[config.mk]
export PLATFORM = asap7
export DESIGN_NAME = lfsr_13_flat
export DESIGN_NICKNAME = d
export VERILOG_FILES = /design/src/rtl/lfsr_13_if.sv /design/src/rtl/lfsr_13.sv /design/src/flat_wrapper.sv
export SDC_FILE = /design/constraint.sdc
export NUM_CORES = 1
export LEC_CHECK = 0
export BUFFER_PORTS_ARGS = -buffer_cell BUFx2_ASAP7_75t_R
export CAP_MARGIN = 25
export CORE_UTILIZATION = 45
export CORNER = BC
export CTS_BUF_LIST = BUFx8_ASAP7_75t_R
export DETAILED_ROUTE_END_ITERATION = 8
export HOLD_SLACK_MARGIN = 8.0
export PLACE_DENSITY_LB_ADDON = 0.15
export SLEW_MARGIN = 0
export SYNTH_ARGS = -nofsm -noshare
export SYNTH_HDL_FRONTEND = slang
export SYNTH_SLANG_ARGS = --single-unit
[constraint.sdc]
# times in ps, capacitances in fF
create_clock -name clock -period 260 [get_ports clock]
set_input_delay 39 -clock clock [delete_from_list [all_inputs] [get_ports clock]]
set_output_delay 39 -clock clock [all_outputs]
set_load 2 [all_outputs]
[src/rtl/lfsr_13_if.sv]
// Output bundle of the 13-bit LFSR random source.
//   rnd          sampled random value, refreshed once per sample period
//   random       live shift-register state
//   random_next  combinational next value of random
// master: the LFSR driving the bundle; slave: a consumer reading it.
interface lfsr_13_if #(
  parameter int WIDTH = 13
);
  logic [WIDTH-1:0] rnd;
  logic [WIDTH-1:0] random;
  logic [WIDTH-1:0] random_next;

  modport master (
    output rnd,
    output random,
    output random_next
  );

  modport slave (
    input rnd,
    input random,
    input random_next
  );
endinterface

[src/rtl/lfsr_13.sv]
// Free-running 13-bit Fibonacci LFSR, polynomial x^13+x^4+x^3+x+1
// (maximal length, period 8191). It is used as a pseudo-random source for
// game logic.
//   clock        rising-edge system clock
//   reset        asynchronous, active-high; loads SEED, clears rnd and count
//   bus.random       live LFSR state (registered)
//   bus.random_next  combinational next state (pure shift, no lock-up guard)
//   bus.rnd          copy of random taken every SAMPLE_PERIOD clocks (registered)
// The tap positions are fixed for a 13-bit register.
module lfsr_13 #(
  parameter int               WIDTH         = 13,
  parameter logic [WIDTH-1:0] SEED          = 13'h000F,
  parameter int               SAMPLE_PERIOD = 13
) (
  input logic       clock,
  input logic       reset,
  lfsr_13_if.master bus
);

  // A zero seed would lock the register, so it is replaced by 1.
  localparam logic [WIDTH-1:0] SEED_SAFE = (SEED == '0) ? WIDTH'(1) : SEED;
  localparam int               CNT_W     = $clog2(SAMPLE_PERIOD + 1);
  localparam logic [CNT_W-1:0] CNT_LAST  = CNT_W'(SAMPLE_PERIOD - 1);

  logic [WIDTH-1:0] random_reg;
  logic [WIDTH-1:0] rnd_reg;
  logic [CNT_W-1:0] count_reg;

  logic [WIDTH-1:0] shift_next;
  logic [WIDTH-1:0] random_next;
  logic [CNT_W-1:0] count_next;
  logic             feedback;
  logic             sample_now;

  assign feedback = random_reg[12] ^ random_reg[3] ^ random_reg[2] ^ random_reg[0];

  // Shift toward the MSB, with the feedback bit entering at bit 0.
  assign shift_next[0] = feedback;
  generate
    for (genvar gi = 1; gi < WIDTH; gi++) begin : g_shift
      assign shift_next[gi] = random_reg[gi-1];
    end
  endgenerate

  // The all-zero state is a fixed point of the shift. It can only be reached
  // through a fault, so recover by reloading the seed.
  always_comb begin
    random_next = shift_next;
    if (random_reg == '0) begin
      random_next = SEED_SAFE;
    end
  end

  assign sample_now = (count_reg == CNT_LAST);

  always_comb begin
    count_next = count_reg + CNT_W'(1);
    if (sample_now) begin
      count_next = '0;
    end
  end

  always_ff @(posedge clock or posedge reset) begin
    if (reset) begin
      random_reg <= SEED_SAFE;
      count_reg  <= '0;
      rnd_reg    <= '0;
    end else begin
      random_reg <= random_next;
      count_reg  <= count_next;
      // Sample the value that random takes on this same edge.
      if (sample_now) begin
        rnd_reg <= random_next;
      end
    end
  end

  assign bus.random      = random_reg;
  assign bus.random_next = shift_next;
  assign bus.rnd         = rnd_reg;

endmodule

[src/flat_wrapper.sv]
// flat-port wrapper written by rule: the top's interface ports become plain ports
module lfsr_13_flat 
#(
  parameter int               WIDTH         = 13,
  parameter logic [WIDTH-1:0] SEED          = 13'h000F,
  parameter int               SAMPLE_PERIOD = 13
)
  (clock, reset, bus_rnd, bus_random, bus_random_next);
  lfsr_13_if #(.WIDTH(WIDTH)) bus_i ();
  input logic clock;
  input logic reset;
  output wire logic [$bits(bus_i.rnd)-1:0] bus_rnd;
  output wire logic [$bits(bus_i.random)-1:0] bus_random;
  output wire logic [$bits(bus_i.random_next)-1:0] bus_random_next;
  assign bus_rnd = bus_i.rnd;
  assign bus_random = bus_i.random;
  assign bus_random_next = bus_i.random_next;
  lfsr_13 #(.WIDTH(WIDTH), .SEED(SEED), .SAMPLE_PERIOD(SAMPLE_PERIOD)) u_core (.clock(clock), .reset(reset), .bus(bus_i));
endmodule
# [Word-level counts from Yosys, hierarchy flattened]
# Index checks and enable logic that the tools add are counted.
[op_classes] add_sub_neg=1 n_mul=0 div_mod_pow=0 order_cmp=0 eq_ne=1 shifts=0 n_mux=2 bitwise_logic=3 reduce_logical=1
[ops] op="logical NOT 13 bit" count=1
[ops] op="2-to-1 mux 13 bit" count=1
[ops] op="adder 4 x 1 -> 4 bit, second input constant" count=1
[ops] op="equality test 4 bit, second input constant" count=1
[ops] op="2-to-1 mux 4 bit" count=1
[ops] op="XOR 1 bit" count=3
[totals] reg_bits=30 latch_bits=0 ramBits=0 rom_bits=0 input_bits=2 output_inout_bits=39 word_cells=11 mem_count=0

# [Logic depth before layout (Yosys ltp)]
# Gate-level depths: netlist of run 1.
[logic_depth] depth_word=4 depth_mapped=6 ltp_nobuf=4

# [Worst setup path before layout of run 1]
# Ideal clock, no wire load.
[synth_path] path_type="register to output" startpoint="register u_core.random_reg[3] (netlist: u_core.bus.random[3])" endpoint="output port bus_random_next[0]" t_arrival_ps=119.8 required_time_ps=221.0 path_slack_ps=101.2 path_stages_with_launch=5 n_path_buf=1 path_cell_list="DFFASRHQNx1 -> XNOR2x2 -> XNOR2x2 -> INVx1 -> BUFx2"
[synth_via] elab_chain_cells=3
[synth_lines] item="start, declared" line="lfsr_13.sv:25" rtl="logic [WIDTH-1:0] random_reg;"
[synth_lines] item="start signal, assigned" line="lfsr_13.sv:69" rtl="random_reg <= random_next;"
[synth_lines] item="XOR 1 bit (3 in series)" line="lfsr_13.sv:35" rtl="assign feedback = random_reg[12] ^ random_reg[3] ^ random_reg[2] ^ random_reg[0];"
[synth_lines] item="end, declared" line="flat_wrapper.sv:14" rtl="output wire logic [$bits(bus_i.random_next)-1:0] bus_random_next;"
# Every way passes these cells.

# [Worst setup path after layout of run 1]
# Ends and elaborated chain as after synthesis.

==> results.sh, run 1 <==
export IMPL_insertion_delay_ps=35
export IMPL_rsz0062_at_grt="false"
export IMPL_grtUsageTotal=0.06105
export IMPL_path_class="register to output pin"
export IMPL_synth_area_um2=19.81
export IMPL_tns_ps=0
export IMPL_cp_buffers_inverters=2
export IMPL_critPathTopFamily="XOR/XNOR gates"
export IMPL_wl_m2_um=118
export IMPL_final_core_utilization=0.5799
export IMPL_synthArstFlopShare=1.000
export IMPL_cts_tree="built"
export IMPL_cp_depth=4
export IMPL_avgViaCountPerCell=5.214
export IMPL_die_y_um=8.635
export IMPL_r2r_start="u_core.count_reg[2]"
export IMPL_fmax_ghz=4.949
export IMPL_drc=0
export IMPL_post_cts_setup_buffers=0
export IMPL_cp_max_fo=4
export IMPL_cts_sinks=30
export IMPL_cts_inserted_buffers=5
export IMPL_cts_root_buf="BUFx8"
export IMPL_max_cap_violations=0
export IMPL_cts_resized=0
export IMPL_timing_rr_end="u_core.bus.rnd[9]"
export IMPL_initial_core_util=0.4641
export IMPL_synthDistinctLibCells=23
export IMPL_min_period_over_period=0.7771
export IMPL_final_setup_viol_count=0
export IMPL_wl_m4_um=30
export IMPL_synth_avg_cell_area_um2=0.1446
export IMPL_ys_top_cells_by_area="DFFASRHQNx1, BUFx2, INVx1, OA21x2, NAND2x1"
export IMPL_ys_seq_area_frac=0.5740
export IMPL_ys_flop_type="DFFASRHQNx1"
export IMPL_clockBufferDepth=2
export IMPL_finalWirelength_um=335
export IMPL_synth_seq_cells=30
export IMPL_yosys_area_top_type="DFFASRHQNx1"
export IMPL_drtIter0Drc=4
export IMPL_grt_max_degree=21
export IMPL_area_growth_syn_to_layout_pct=24.95
export IMPL_netlist_instances=137
export IMPL_core_area_um2=42.69
export IMPL_first_pass_iters=2
export IMPL_cp_arrival_ps=163
export IMPL_holdWs_ps=35.51
export IMPL_die_w_um=8.635
export IMPL_worstSetupStartpointType="register"
export IMPL_grt_pass1_vias=1237
export IMPL_grt_pass1_wl_um=566
export IMPL_ys_warn_count=1
export IMPL_hold_viol=0
export IMPL_drv_slew=0
export IMPL_gr_total_overflow=0
export IMPL_worst_endpoint_required_ps=221
export IMPL_slowest_delay_ps=52
export IMPL_cp_startpoint="u_core.bus.random[3]"
export IMPL_dr_max_layer_used="M5"
export IMPL_yosysMostFrequentCell="INVx1"
export IMPL_fin_skew_ps=1.524
export IMPL_num_nets_final=191
export IMPL_cp_endpoint="bus_random_next[0]"
export IMPL_r2r_cells=3
export IMPL_synth_top_area_frac=0.5740
export IMPL_drive_above_1_share=0.3947
export IMPL_run_status="complete, no violations"
export IMPL_power_density_mw_per_mm2=12290
export IMPL_yosys_top_cells_count="INVx1, DFFASRHQNx1, BUFx2"
export IMPL_ant_nets=0
export IMPL_die_area_um2=74.56
export IMPL_tightest_slew_ps=132.9
export IMPL_hold_buffers=0
export IMPL_fin_crit_ps=202.1
export IMPL_pin_count=41
export IMPL_r2r_slack_ps=81
export IMPL_rows=24
export IMPL_h_tree_depth=2
export IMPL_avgRoutedWirePerCell_um=1.408
export IMPL_cp_common_cell="XNOR2x2"
export IMPL_gp_congestion=0.4937
export IMPL_critical_path_endpoint_type="output pin"
export IMPL_leakagePower_nw=14.40
export IMPL_dp_hpwl_um=261.4
export IMPL_via_count=1241
export IMPL_ir_drop_mv=3.109
export IMPL_worstPathCellList="XNOR2x2 > XNOR2x2 > INVx1 > BUFx2"
export IMPL_diodes=0
export IMPL_relSlewSlack=0.5846
export IMPL_port_buffers=40
export IMPL_slowest_stage="DFFASRHQNx1"
export IMPL_hold_path_class="primary input to async pin"
export IMPL_clkTransAtPathRegs_ps=10
export IMPL_m3_length_um=165
[cell usage in the layout (no fill, tap or decap), types with 2 or more instances in the layout]
| cell type | count |
|---|---|
| INVx2 | 2 |
| OA21x2 | 13 |
| AND4x1 | 3 |
| AO21x1 | 2 |
| AO21x2 | 3 |
| NAND2x1 | 14 |
| DFFASRHQNx1 | 30 |
| BUFx2 | 40 |
| TIEHIx1 | 30 |
| XNOR2x2 | 3 |
| BUFx8 | 6 |
| INVx1 | 32 |
| AND2x2 | 2 |
[through the flow]
| step | setup WS, ps | power (W) | cell area (µm²) | std cells |
|---|---|---|---|---|
| after floorplan | 101.2 | 0.0001377 | 21.08 | 166 |
| after global placement | 85.96 | 0.0001390 | 23.61 | 230 |
| after detailed placement | 82.98 | 0.0001392 | 23.61 | 230 |
| after CTS | 56.74 | 0.0003060 | 24.76 | 238 |
| after global routing | 52.83 | 0.0003120 | 24.76 | 238 |
| final | 57.95 | 0.0003043 | 24.76 | 238 |
[layer usage]
layer / vias to the layer above / track usage
M1: 464 / -
M2: 680 / 0.1196
M3: 68 / 0.1179
M4: 29 / 0.03212
M5: 0 / 0.03136
M6: 0 / 0
M7: - / 0
[logic make-up (layout without fill, tap and decap cells)]
| logic type | count (synthesis) | in the layout | synth area share |
|---|---|---|---|
| buffers and inverters | 57 | 81 | 0.1663 |
| DFF | 30 | 30 | 0.5740 |
| and+or+nand+nor | 23 | 23 | 0.1067 |
| AOI/OAI and AO/OA | 22 | 22 | 0.1185 |
| xor gates and xnor gates | 4 | 4 | 0.03238 |
| other | 1 | 30 | 0.002208 |
[cell type report]
cell class	count	area, µm²
Multi-Input combinational cell	49	5.103
Tie cell	30	1.312
Fill cell	246	17.93
Inverter	32	1.414
Tap cell	48	1.400
Timing Repair Buffer	41	3.003
Clock inverter	2	0.1021
Clock buffer	6	1.050
Sequential cell	30	11.37
[power by group]
| group | total (W) | switching [W] | internal (W) |
|---|---|---|---|
| Sequential | 0.000128 | 0 | 0.000128 |
| Combinational | 0.00000841 | 0.00000767 | 0.000000725 |
| Clock | 0.000168 | 0.0000617 | 0.000106 |
| Total | 0.000304 | 0.0000693 | 0.000235 |
[worst min-delay path by stage]
stage | start | to | slack, ps | cells after the start
floorplan | u_core.bus.rnd[0] | u_core.bus.rnd[0] | 37 | 1
global placement | u_core.bus.rnd[0] | u_core.bus.rnd[0] | 39 | 1
detailed placement | u_core.bus.rnd[0] | u_core.bus.rnd[0] | 41 | 1
CTS | reset | u_core.bus.random[11] | 37 | 2
global route | reset | u_core.bus.random[11] | 39 | 2
finish | reset | u_core.bus.random[11] | 36 | 2
Note: power is estimated with default switching activity, not from simulation.
==> run 2: changes to the inputs <==
Clock period 260 ps to 210 ps, I/O delays scaled along.
==> run 2 against run 1 <==
Sequential power rose by 24%. Core utilization is 0.20 points higher. Via count decreased by 1.1%. Non-clock buffer count is 1 higher. Final cell count is 0.42% higher. Routed wire length grew 3.0%. Register-to-register slack got worse by 38 ps. Total power up 24%. Clock skew about the same. Critical path depth stayed put. Critical endpoint unchanged. Largest cell class unchanged.
==> results.sh, run 2 (same netlist as run 1, synthesis figures left out) <==
export IMPL_run_status="complete, no violations"
export IMPL_grtUsageTotal=0.05983
export IMPL_via_count=1227
export IMPL_cp_max_fo=4
export IMPL_internal_power_w=0.0002908
export IMPL_port_buffers=40
export IMPL_critical_path_endpoint_type="output pin"
export IMPL_slowest_delay_ps=52
export IMPL_tns_ps=0
export IMPL_ir_drop_mv=3.192
export IMPL_layout_common_cells="BUFx2, INVx1, DFFASRHQNx1, TIEHIx1, NAND2x1"
export IMPL_pin_count=41
export IMPL_power_density_mw_per_mm2=15210
export IMPL_clockBufferDepth=2
export IMPL_finalWorstSetupSlack_ps=14.40
export IMPL_first_pass_iters=2
export IMPL_pre_cts_ws_ps=44.93
export IMPL_slowest_stage="DFFASRHQNx1"
export IMPL_grt_pass1_vias=1229
export IMPL_max_cap_violations=0
export IMPL_avgRoutedWirePerCell_um=1.444
export IMPL_finalWirelength_um=345
export IMPL_postLayoutCellArea_um2=24.84
export IMPL_grt_pass1_wl_um=567
export IMPL_pwr_share_seq=0.420
export IMPL_p_sw_frac=0.2305
export IMPL_hold_path_class="primary input to async pin"
export IMPL_hold_viol=0
export IMPL_clockPowerShare=0.553
export IMPL_cp_arrival_ps=164
export IMPL_final_setup_viol_count=0
export IMPL_path_class="register to output pin"
export IMPL_initial_core_util=0.4641
export IMPL_grt_max_degree=20
export IMPL_drc=0
export IMPL_cts_inserted_buffers=5
export IMPL_switching_power_w=0.00008713
export IMPL_cp_common_cell="XNOR2x2"
export IMPL_p_comb_frac=0.027
export IMPL_tightest_slew_ps=88.98
export IMPL_die_area_um2=74.56
export IMPL_insertion_delay_ps=35
export IMPL_dpl_cell_area_um2=23.69
export IMPL_power_total_w=0.0003780
export IMPL_fin_skew_ps=1.543
export IMPL_core_area_um2=42.69
export IMPL_cts_tree="built"
export IMPL_avgViaCountPerCell=5.134
export IMPL_layout_commonest_cell="BUFx2"
export IMPL_relSlewSlack=0.7219
export IMPL_dp_hpwl_um=267.3
export IMPL_gp_congestion=0.4872
export IMPL_hold_buffers=0
export IMPL_rows=24
export IMPL_cts_resized=0
export IMPL_diodes=0
export IMPL_stdcell_count=239
export IMPL_die_w_um=8.635
export IMPL_worstPathCellList="XNOR2x2 > XNOR2x2 > INVx1 > BUFx2"
export IMPL_dp_cells=231
export IMPL_h_tree_depth=2
export IMPL_num_nets_final=192
export IMPL_rsz0062_at_grt="false"
export IMPL_fin_crit_ps=195.6
export IMPL_leakagePower_nw=14.51
export IMPL_min_period_over_period=0.9314
export IMPL_gr_total_overflow=0
export IMPL_clkTransAtPathRegs_ps=10
export IMPL_post_cts_setup_buffers=0
export IMPL_ant_nets=0
export IMPL_die_y_um=8.635
export IMPL_area_growth_syn_to_layout_pct=25.39
export IMPL_worst_endpoint_required_ps=179
export IMPL_drv_slew=0
export IMPL_drive_above_1_share=0.3979
export IMPL_worstSetupStartpointType="register"
export IMPL_drtIter0Drc=31
export IMPL_fmax_ghz=5.113
export IMPL_cts_sinks=30
export IMPL_cts_root_buf="BUFx8"
==> run 2: path summary, 6_finish.rpt <==
path | cells after the start | to | from | slack [ps]
min reg2reg | 1 | u_core.bus.rnd[0] | u_core.bus.rnd[0] | 40
min in group clock | 1 | u_core.bus.rnd[0] | u_core.bus.rnd[0] | 40
max reg2reg | 4 | u_core.bus.rnd[2] | u_core.count_reg[1] | 44
max | 4 | bus_random_next[0] | u_core.bus.random[3] | 14
min | 2 | u_core.count_reg[2] | reset | 14
max in group asynchronous | 3 | u_core.bus.random[12] | reset | 136
==> run 2: worst max-delay path, delay by kind of cell, from the launching register on <==
family / cells / cell delay (ps)
DFF: 1 / 52
xor gates and xnor gates: 2 / 54
buffers and inverters: 2 / 22
==> run 2: area by class of cell <==
| cell class | instances | area [µm²] |
|---|---|---|
| tie | 30 | 1.312 |
| clock buffer | 6 | 1.050 |
| fill | 252 | 17.85 |
| sequential | 30 | 11.37 |
| inverter | 32 | 1.414 |
| timing repair buffer | 42 | 3.091 |
| tap | 48 | 1.400 |
| multi-input combinational | 49 | 5.103 |
| clock inverter | 2 | 0.1021 |
==> run 2: per-stage QoR <==
| step | hold slack [ps] | utilization |
|---|---|---|
| 6_report | 14.43 | 0.5820 |
| 5_1_grt | 15.70 | 0.5820 |
| 4_1_cts | 15.29 | 0.5820 |
| 3_5_place_dp | 39.22 | 0.5550 |
| 3_3_place_gp | 39.02 | 0.5550 |
| 2_1_floorplan | 37.24 | - |
==> run 2: routing by layer <==
| layer | part of all wire | routed length (µm) | global-route usage |
|---|---|---|---|
| M5 | 0.058 | 20 | 0.03250 |
| M6 | 0 | 0 | 0 |
| M2 | 0.38 | 132 | 0.1230 |
| M7 | 0 | 0 | 0 |
| M4 | 0.087 | 30 | 0.03157 |
| M3 | 0.47 | 161 | 0.1095 |
==> run 2: power groups by stage <==
stage	logic (W)	registers (W)	clock network [W]
after detailed placement	0.0000102	0.000162	0
after global routing	0.0000111	0.000159	0.000217
after global placement	0.0000101	0.000162	0
after CTS	0.0000102	0.000159	0.000211
final	0.0000103	0.000159	0.000209
after floorplan	0.00000841	0.000162	0
==> run 3: changes to the inputs <==
Settings changed: REMOVE_ABC_BUFFERS set to 1.
Clock period 210 ps to 230 ps, I/O delays scaled along.
==> run 3 against run 2 <==
Clock skew is 0.28 ps lower. Combinational power is 9% lower. Design area is 1.1% lower. Core utilization is 0.65 points lower.
==> results.sh, run 3 (same netlist as run 1, synthesis figures left out) <==
export IMPL_grt_max_degree=22
export IMPL_cts_root_buf="BUFx8"
export IMPL_first_pass_iters=2
export IMPL_core_area_um2=42.69
export IMPL_insertion_delay_ps=35
export IMPL_multi_input_area_um2=5.103
export IMPL_area_growth_syn_to_layout_pct=23.99
export IMPL_postLayoutCellArea_um2=24.57
export IMPL_drv_slew=0
export IMPL_gp_congestion=0.5218
export IMPL_drtIter0Drc=15
export IMPL_avgViaCountPerCell=5.008
export IMPL_r2r_cells=3
export IMPL_r2r_start="u_core.count_reg[3]"
export IMPL_max_cap_violations=0
export IMPL_drc=0
export IMPL_grt_pass1_wl_um=542
export IMPL_cts_tree="built"
export IMPL_cts_sinks=30
export IMPL_rsz0062_at_grt="false"
export IMPL_fmax_ghz=5.080
export IMPL_slowest_delay_ps=51
export IMPL_worstPathCellList="XNOR2x2 > XNOR2x2 > INVx1 > BUFx2"
export IMPL_cts_inserted_buffers=5
export IMPL_hold_path_class="primary input to async pin"
export IMPL_die_y_um=8.635
export IMPL_layout_common_cells="BUFx2, INVx1, DFFASRHQNx1, TIEHIx1, NAND2x1"
export IMPL_critical_path_endpoint_type="output pin"
export IMPL_grtUsageTotal=0.05882
export IMPL_slowest_stage="DFFASRHQNx1"
export IMPL_hold_buffers=0
export IMPL_ir_drop_mv=3.910
export IMPL_fin_crit_ps=196.9
export IMPL_leakagePower_nw=14.24
export IMPL_dp_hpwl_um=258.2
export IMPL_final_setup_viol_count=0
export IMPL_drive_above_1_share=0.3862
export IMPL_path_class="register to output pin"
export IMPL_clkTransAtPathRegs_ps=10
export IMPL_pin_count=41
export IMPL_tightest_slew_ps=138.5
export IMPL_finalWorstSetupSlack_ps=33.14
export IMPL_tns_ps=0
export IMPL_worst_endpoint_required_ps=196
export IMPL_relSlewSlack=0.5671
export IMPL_die_area_um2=74.56
export IMPL_diodes=0
export IMPL_gr_total_overflow=0
export IMPL_port_buffers=40
export IMPL_min_period_over_period=0.8559
export IMPL_layout_commonest_cell="BUFx2"
export IMPL_grt_pass1_vias=1245
export IMPL_run_status="complete, no violations"
export IMPL_num_nets_final=191
export IMPL_power_total_w=0.0003203
export IMPL_cp_arrival_ps=162
export IMPL_cts_resized=0
export IMPL_via_count=1187
export IMPL_final_seq_area_um2=11.37
export IMPL_fin_skew_ps=1.265
export IMPL_initial_core_util=0.4641
export IMPL_avgRoutedWirePerCell_um=1.376
export IMPL_worstSetupStartpointType="register"
export IMPL_h_tree_depth=2
export IMPL_dpl_cell_area_um2=23.61
export IMPL_timing_rr_end="u_core.bus.rnd[9]"
export IMPL_post_cts_setup_buffers=0
export IMPL_clockBufferDepth=2
export IMPL_finalWirelength_um=326
export IMPL_cp_max_fo=4
export IMPL_pre_cts_ws_ps=51.48
export IMPL_ant_nets=0
export IMPL_r2r_slack_ps=49
export IMPL_nFillCells=258
export IMPL_rows=24
export IMPL_power_density_mw_per_mm2=13040
export IMPL_cp_common_cell="XNOR2x2"
export IMPL_hold_viol=0
export IMPL_die_w_um=8.635
## run 3: worst max-delay path by stage
stage / endpoint / slack, ps / depth (start not counted) / start
after detailed placement: u_core.bus.rnd[10] / 51 / 3 / u_core.count_reg[3]
after global placement: u_core.bus.rnd[9] / 55 / 3 / u_core.count_reg[2]
final: bus_random_next[0] / 33 / 4 / u_core.bus.random[3]
after global routing: bus_random_next[0] / 28 / 4 / u_core.bus.random[3]
after floorplan: u_core.bus.rnd[10] / 63 / 3 / u_core.count_reg[2]
after CTS: bus_random_next[0] / 32 / 4 / u_core.bus.random[3]
## run 3: critical path: cells and delay by family (launching register included)
kind	cells	cell delay (ps)
XOR/XNOR	2	54
flip-flops	1	51
buffers and inverters	2	22
## run 3: cell type report
type,count,share of cell area
sequential,30,0.4629
multi-input combinational,49,0.2077
timing repair buffer,41,0.1223
inverter,32,0.05757
tap,48,0.05697
tie,30,0.05341
clock buffer,5,0.03561
clock inverter,2,0.003561
## run 3: routing by layer
metal / share of wire / vias to the layer above / wire length (µm) / track usage
M1: - / 463 / - / -
M2: 0.36 / 637 / 117 / 0.1055
M3: 0.48 / 59 / 157 / 0.1124
M4: 0.089 / 28 / 29 / 0.03647
M5: 0.064 / 0 / 21 / 0.03706
M6: 0 / 0 / 0 / 0
M7: 0 / - / 0 / 0
## run 3: stage by stage
| stage | hold slack (ps) | instances | util |
|---|---|---|---|
| floorplan | 37.24 | 141 | - |
| global placement | 38.64 | 230 | 0.5529 |
| detailed placement | 39.92 | 230 | 0.5529 |
| CTS | 32.39 | 237 | 0.5755 |
| global route | 33.38 | 237 | 0.5755 |
| finish | 30.08 | 237 | 0.5755 |
## run 3: power by group
part           internal (W)  switching (W)
Sequential         0.000145              0
Combinational   0.000000821     0.00000859
Clock              0.000100      0.0000656
Total              0.000246      0.0000742
